==> config.mk <==
export PLATFORM = ihp-sg13g2
export DESIGN_NAME = tdm_demux_bmsce
export DESIGN_NICKNAME = d
export VERILOG_FILES = /design/src/rtl/tdm_demux_pkg.sv /design/src/rtl/tdm_edge_sync.sv /design/src/rtl/tdm_demux_bmsce.sv
export SDC_FILE = /design/constraint.sdc
export NUM_CORES = 1
export LEC_CHECK = 0
export ABC_AREA = 0
export BUFFER_PORTS_ARGS = -buffer_cell sg13g2_buf_2
export CAP_MARGIN = 10
export CORE_ASPECT_RATIO = 0.6
export CORE_MARGIN = 18
export CORE_UTILIZATION = 25
export DETAILED_ROUTE_END_ITERATION = 10
export GPL_TIMING_DRIVEN = 0
export PLACE_DENSITY_LB_ADDON = 0.15
export SYNTH_ARGS = -nofsm -noshare
export SYNTH_HDL_FRONTEND = slang
export SYNTH_SLANG_ARGS = --single-unit
==> constraint.sdc <==
create_clock -name clk -period 2.1 [get_ports clk]
set_input_delay 0 -clock clk [delete_from_list [all_inputs] [get_ports clk]]
set_output_delay 0 -clock clk [all_outputs]
set_load 0.02 [all_outputs]
==> src/rtl/tdm_demux_pkg.sv <==
// Shared definitions for the TDM 1-to-8 demultiplexer: FSM states, pin and status bit positions.
package tdm_demux_pkg;

   typedef enum logic {
      HUNT   = 1'b0,
      LOCKED = 1'b1
   } state_t;

   localparam int DATA_BIT = 0;
   localparam int SYNC_BIT = 1;
   localparam int STB_BIT  = 2;

   localparam int DONE_BIT = 3;
   localparam int ERR_BIT  = 4;
   localparam int LOCK_BIT = 5;

   localparam logic [7:0] UIO_OE_VAL = 8'h3F;

endpackage

==> src/rtl/tdm_edge_sync.sv <==
// Input conditioning for the TDM demux: optional two-flop synchronizer (TDM_DEMUX_SYNC_EN)
// followed by a strobe rising-edge detector; data and sync come from the same stage as the strobe.
module tdm_edge_sync
   import tdm_demux_pkg::*;
(
   input  logic       clk,
   input  logic       rst_n,
   input  logic [2:0] pins_i,
   output logic       sample_o,
   output logic       data_o,
   output logic       sync_o
);

   logic [2:0] cond;
   logic       stb_prev_q;

`ifdef TDM_DEMUX_SYNC_EN
   logic [2:0] meta_q;
   logic [2:0] stable_q;

   always_ff @(posedge clk or negedge rst_n) begin
      if (!rst_n) begin
         meta_q   <= '0;
         stable_q <= '0;
      end else begin
         meta_q   <= pins_i;
         stable_q <= meta_q;
      end
   end

   assign cond = stable_q;
`else
   assign cond = pins_i;
`endif

   always_ff @(posedge clk or negedge rst_n) begin
      if (!rst_n) begin
         stb_prev_q <= 1'b0;
      end else begin
         stb_prev_q <= cond[STB_BIT];
      end
   end

   assign sample_o = cond[STB_BIT] & ~stb_prev_q;
   assign data_o   = cond[DATA_BIT];
   assign sync_o   = cond[SYNC_BIT];

endmodule

==> src/rtl/tdm_demux_bmsce.sv <==
// TDM 1-to-8 demultiplexer (Tiny Tapeout user design). Define TDM_DEMUX_SYNC_EN to enable
// the two-flop input synchronizer; otherwise the pins must already be synchronous to clk.
module tdm_demux_bmsce
   import tdm_demux_pkg::*;
#(
   parameter int SLOTS = 8
) (
   input  logic       clk,
   input  logic       rst_n,
   input  logic       ena,
   input  logic [7:0] ui_in,
   input  logic [7:0] uio_in,
   output logic [7:0] uo_out,
   output logic [7:0] uio_out,
   output logic [7:0] uio_oe
);

   localparam logic [2:0] LAST_SLOT = 3'(SLOTS - 1);

   logic       sample;
   logic       data;
   logic       sync;

   state_t     state_q, state_d;
   logic [2:0] slot_q, slot_d;
   logic [7:0] shadow_q, shadow_d;
   logic [7:0] frame_q, frame_d;
   logic       done_q, done_d;
   logic       err_q, err_d;

   logic       unused_ok;
   assign unused_ok = &{1'b0, ena, ui_in[7:3], uio_in};

   tdm_edge_sync u_edge_sync (
      .clk      (clk),
      .rst_n    (rst_n),
      .pins_i   (ui_in[2:0]),
      .sample_o (sample),
      .data_o   (data),
      .sync_o   (sync)
   );

   always_comb begin
      state_d  = state_q;
      slot_d   = slot_q;
      shadow_d = shadow_q;
      frame_d  = frame_q;
      done_d   = 1'b0;
      err_d    = 1'b0;
      if (sample) begin
         case (state_q)
            HUNT: begin
               if (sync) begin
                  shadow_d = {7'd0, data};
                  slot_d   = 3'd1;
                  state_d  = LOCKED;
               end
            end
            default: begin
               // A sync always restarts the frame; it is only an error when it arrives early.
               if (sync) begin
                  err_d    = (slot_q != 3'd0);
                  shadow_d = {7'd0, data};
                  slot_d   = 3'd1;
               end else if (slot_q == 3'd0) begin
                  err_d    = 1'b1;
                  state_d  = HUNT;
                  shadow_d = '0;
               end else if (slot_q == LAST_SLOT) begin
                  frame_d         = shadow_q;
                  frame_d[slot_q] = data;
                  shadow_d        = '0;
                  slot_d          = 3'd0;
                  done_d          = 1'b1;
               end else begin
                  shadow_d[slot_q] = data;
                  slot_d           = slot_q + 3'd1;
               end
            end
         endcase
      end
   end

   always_ff @(posedge clk or negedge rst_n) begin
      if (!rst_n) begin
         state_q  <= HUNT;
         slot_q   <= '0;
         shadow_q <= '0;
         frame_q  <= '0;
         done_q   <= 1'b0;
         err_q    <= 1'b0;
      end else begin
         state_q  <= state_d;
         slot_q   <= slot_d;
         shadow_q <= shadow_d;
         frame_q  <= frame_d;
         done_q   <= done_d;
         err_q    <= err_d;
      end
   end

   // Slots never index past SLOTS-1, so unused channels stay 0.
   assign uo_out = frame_q;

   always_comb begin
      uio_out           = '0;
      uio_out[2:0]      = slot_q;
      uio_out[DONE_BIT] = done_q;
      uio_out[ERR_BIT]  = err_q;
      uio_out[LOCK_BIT] = (state_q == LOCKED);
   end

   assign uio_oe = UIO_OE_VAL;

endmodule

-- After elaboration in Yosys (flattened, before gate mapping)
Index checks and enable logic that the tools add are counted.
- bits in read-only memories: 0
- output and inout bits: 24
- RAM bits: 0
- memories: 0
- register bits: 23
- bits in latches: 0
- logic and storage cells: 49
- bitwise operators: 4
- magnitude comparators: 2
- multiplexer cells: 26
- add/subtract/negate cells: 1
- divide/modulo/power cells: 0
- multiply operators: 0
- reductions and logical operators: 7
- shifts and indexed selects: 0
- equality and inequality tests: 2
- operators with widths (cell ; number):
    $mux W8 ; 5
    $mux W3 ; 5
    $mux W1 ; 14
    $bwmux W8 ; 1
    $reduce_and A5 Y1 ; 1
    $lt A3 B4 Y1 const B ; 1
    $add A3 B1 Y3 const B ; 1
    $demux W1 S3 ; 1
    $eq A3 B3 Y1 const B ; 1
    $ge A3 B1 Y1 const B ; 1
    $logic_not A3 Y1 ; 1
    $not A1 Y1 ; 3
    $reduce_and A3 Y1 ; 1
    $reduce_bool A3 Y1 ; 1
    $ne A2 B2 Y1 const B ; 1
    $reduce_and A2 Y1 ; 1
    $reduce_bool A2 Y1 ; 1
    $and A1 B1 Y1 ; 1
    $logic_and A1 B1 Y1 ; 1

-- Logic depth before layout (Yosys ltp)
- depth in word-level cells: 9
- gate-level depth with buffers: 6
- depth with buffers taken out: 4

-- Cells and area by module
Synthesis repeated with hierarchy kept, for this count alone.
- cell total of the unflattened synthesis: 120
- area, all modules: 2079.2 um^2
- by module, submodules not included (module ; instances ; area an instance (um^2) ; cells each ; seq. area each (um^2)):
    tdm_demux_bmsce ; 1 ; 2003.0 ; 116 ; 1028.8
    tdm_edge_sync ; 1 ; 76.2 ; 4 ; 49.0

-- Worst setup path before layout
OpenSTA, ideal clock, no wires.
- path kind: reg-to-reg
- start point: register slot_q[0]
- end point: register frame_q[0], in the netlist uo_out[0]
- arrival time: 0.855 ns
- stages on the path, launching flop included: 5
- setup time: 0.122 ns
- slack: 1.123 ns
- clock period less this slack: 0.977 ns
- cell sequence: dfrbpq_1 buf_8 nand3_1 nor2_2 mux2_1
- longest elaborated chain between the ends: 5
- elaborated cells on any way between the ends: 10
- those cells by class: 2 x order compare; 1 x eq/ne; 3 x mux; 1 x bitwise; 3 x reduce/logical
- RTL lines (element ; line ; text):
    from (decl) ; tdm_demux_bmsce.sv:25 ; logic [2:0] slot_q, slot_d;
    from (signal assigned) ; tdm_demux_bmsce.sv:94 ; slot_q <= slot_d;
    $lt A3 B4 Y1 (not written as such) / $ge A3 B1 Y1 (equally long branches) ; tdm_demux_bmsce.sv:71 ; frame_d[slot_q] = data;
    $logic_and A1 B1 Y1 (not written as such) ; tdm_demux_bmsce.sv:71 ;
    $mux W1 (not written as such) ; tdm_demux_bmsce.sv:71 ;
    $demux W1 S3 ; tdm_demux_bmsce.sv:71 ;
    $bwmux W8 ; tdm_demux_bmsce.sv:71 ;
    to (signal assigned) ; tdm_demux_bmsce.sv:96 ; frame_q <= frame_d;
    to (decl) ; tdm_demux_bmsce.sv:27 ; logic [7:0] frame_q, frame_d;
Parallel ways exist; a longest one is shown, timed or not.
A chain may end at the register's enable or synchronous reset.

-- Worst setup path in the final report
- start point: register slot_q[0]
- end point: register frame_q[4], in the netlist uo_out[4]
The elaborated chain is that of the path after synthesis.

==> summary.txt <==
Fmax - 0.755 GHz
post-synth top area share - 52.2%
ant diodes - 0
CTS H-tree depth - 2
Sinks on Clock Net - 22
Die X - 153 um
DRT Wirelength - 4.10 mm
Final setup viols - 0
Syn Area/Cell - 16.6 um^2
Pins Over Slew Limit - 0
Yosys Warn Count - 1
clock latency at the later pin of the worst-skew pair - 200 ps
die area - 16,300 um^2
Final Skew - 7.55 ps
Core Box Area - 7940 um^2
Fillers - 561
post_cts resized - 0
Cells after Synth - 124
Metal2 wire length - 1.80 mm
largest area contributor in the netlist - dfrbpq_1
first-pass GRT wire length - 6.63 mm
Netlist Area Pre-Place - 2060 um^2
Register Area - 1080 um^2
Unique masters post-synth - 28
most frequent cell after synthesis - dfrbpq_1
synth top area cells - dfrbpq_1 52%, o21ai_1 7.5%, buf_1 5.3%, mux2_1 5.3%, nand2_1 2.8%
root buf cell - buf_4
Final period util - 63.0%
WP data arrival - 1400 ps
cell row count - 18
DRT Pass-1 Iters - 4
CTS tree - built
post-DP HPWL - 3.14 mm
via count - 930
Tap Count - 0
RePlAce Congestion - 0.485
total CTS buffers - 5
IO Port Bufs - 18
final std cells w/o fill - 166
initial core utilization - 26.0%
P&R area growth vs syn - 18.4%
initial DRC count - 79
fraction of layout cells with a size suffix above 1 - 18.1%
Final Hold Slack - 15.7 ps
critical path class - reg -> reg
Die Span Y - 106 um
max-fanout violation count - 0
I/O pin count - 43
clk buf depth - 2
setup bufs post-CTS - 0
HP Class - in -> reg
Max Cap Viol - 0
Final Hold Fails - 0
VDD IR-drop max - 3130 uV
Routed Antenna Nets - 0
all-layer global routing usage - 3.80%
Synth top cells by count - 22 x dfrbpq_1, 17 x o21ai_1, 15 x buf_1
DRC errors left - 0
unrepaired setup endpoints after global routing - no
gr ovfl total - 0
Metal3 routed WL - 2.23 mm
CP Launch Type - register
worst slew pin tran - 252 ps
status - completed
vias per cell - 5.60
vias in the first global route - 1,030
post-route setup TNS - 0 ps
PD cells - 462 nW/um^2
Worst-path clk slew - 50 ps
Metal4 wire length - 67 um
ys flop type - dfrbpq_1
LEAKAGE - 348 nW
largest net degree at the start of global routing - 9
CP Data Required Time - 2180 ps
DR WL/cell - 24.7 um
Power Total - 1.13 mW
initial antenna violation count - 0
highest routed layer - Metal4
fin crit period - 1320 ps
post-layout worst setup margin - 776 ps
Slew HR - 90.0%
Crit. End Element - register
synthesized flop and latch total - 22
Nets - 185
Placed Cells - 158
Worst Path Max Fanout - 8
multi-input combinational cell area - 777 um^2
sequential fraction of the synthesis area - 52.2%
post-place setup slack - 766 ps
==> path summary, 6_finish.rpt <==
| path | start | end | slack, ps | cells past startpoint |
|---|---|---|---|---|
| hold / removal | ui_in[1] | shadow_q[0] | 20 | 3 |
| setup reg to reg | slot_q[0] | uo_out[4] | 780 | 6 |
| hold reg to reg | shadow_q[6] | shadow_q[6] | 290 | 2 |
| setup / recovery | slot_q[0] | uo_out[4] | 780 | 6 |
| max in group asynchronous | rst_n | done_q | 1800 | 2 |
| min in group asynchronous | rst_n | uo_out[5] | 210 | 2 |
==> logic make-up after synthesis <==
group	Yosys count	synth area share [%]
other cells	2	0.704
flops	22	52.2
mux	7	6.24
simple gates	44	20.1
xor+xnor	1	0.704
compound gates	23	10.6
buf+inv	25	9.41
==> worst max-delay path: stages, from the launching register on <==
cell      delay, ps
dfrbpq_1        230
buf_8           100
buf_1           150
nand3_1         190
nor2_2          110
buf_1           220
mux2_1          210
==> layout by cell type, fill, tap and decap left out <==
cell / instances
a21o_1: 3
a21oi_1: 3
and2_1: 1
and3_1: 3
and4_1: 1
buf_1: 23
buf_2: 19
buf_4: 6
buf_8: 1
dfrbpq_1: 22
dlygate4sd3_1: 1
inv_1: 9
mux2_1: 6
mux2_2: 1
nand2_1: 8
nand2b_1: 5
nand2b_2: 2
nand3_1: 3
nand3b_1: 1
nand4_1: 2
nor2_1: 6
nor2_2: 1
nor2b_1: 5
nor3_1: 5
o21ai_1: 17
or3_1: 1
tiehi: 6
tielo: 4
xnor2_1: 1
==> final cells by class <==
| class | instances | share of cell area [%] |
|---|---|---|
| Tie cell | 10 | 2.97 |
| Multi-Input combinational cell | 75 | 31.8 |
| Sequential cell | 22 | 44.1 |
| Clock buffer | 5 | 2.97 |
| Timing Repair Buffer | 27 | 9.73 |
| Buffer | 18 | 6.39 |
| Inverter | 7 | 1.56 |
| Clock inverter | 2 | 0.446 |
==> repair_timing <==
| item | in CTS | in global routing |
|---|---|---|
| hold buffers | 1 | 0 |
| setup endpoints to repair | 0 | 0 |
| hold endpoints to repair | 1 | 0 |
==> registers in the layout, indices dropped and copies added, names as in the netlist <==
signal and cells:
done_q 1, err_q 1, u_edge_sync.stb_prev_q 1, shadow_q 7, slot_q 3, state_q 1, uo_out 8
==> power breakdown <==
group          internal [mW]  switching (mW)
Sequential             0.626          0.0284
Clock                 0.0908           0.100
Combinational          0.128           0.155
Total                  0.845           0.284
==> per-layer routing <==
metal	vias to the layer above	track usage [%]
Metal1	492	-
Metal2	429	8.34
Metal3	9	6.91
Metal4	0	0.179
Metal5	-	0
==> through the flow <==
| stage | instance area, um^2 | util, % |
|---|---|---|
| floorplan | 2120 | - |
| global placement | 2280 | 28.8 |
| detailed placement | 2340 | 29.5 |
| CTS | 2440 | 30.8 |
| global route | 2440 | 30.8 |
| finish | 2440 | 30.8 |
No activity file was read; power rests on OpenSTA's default activity.
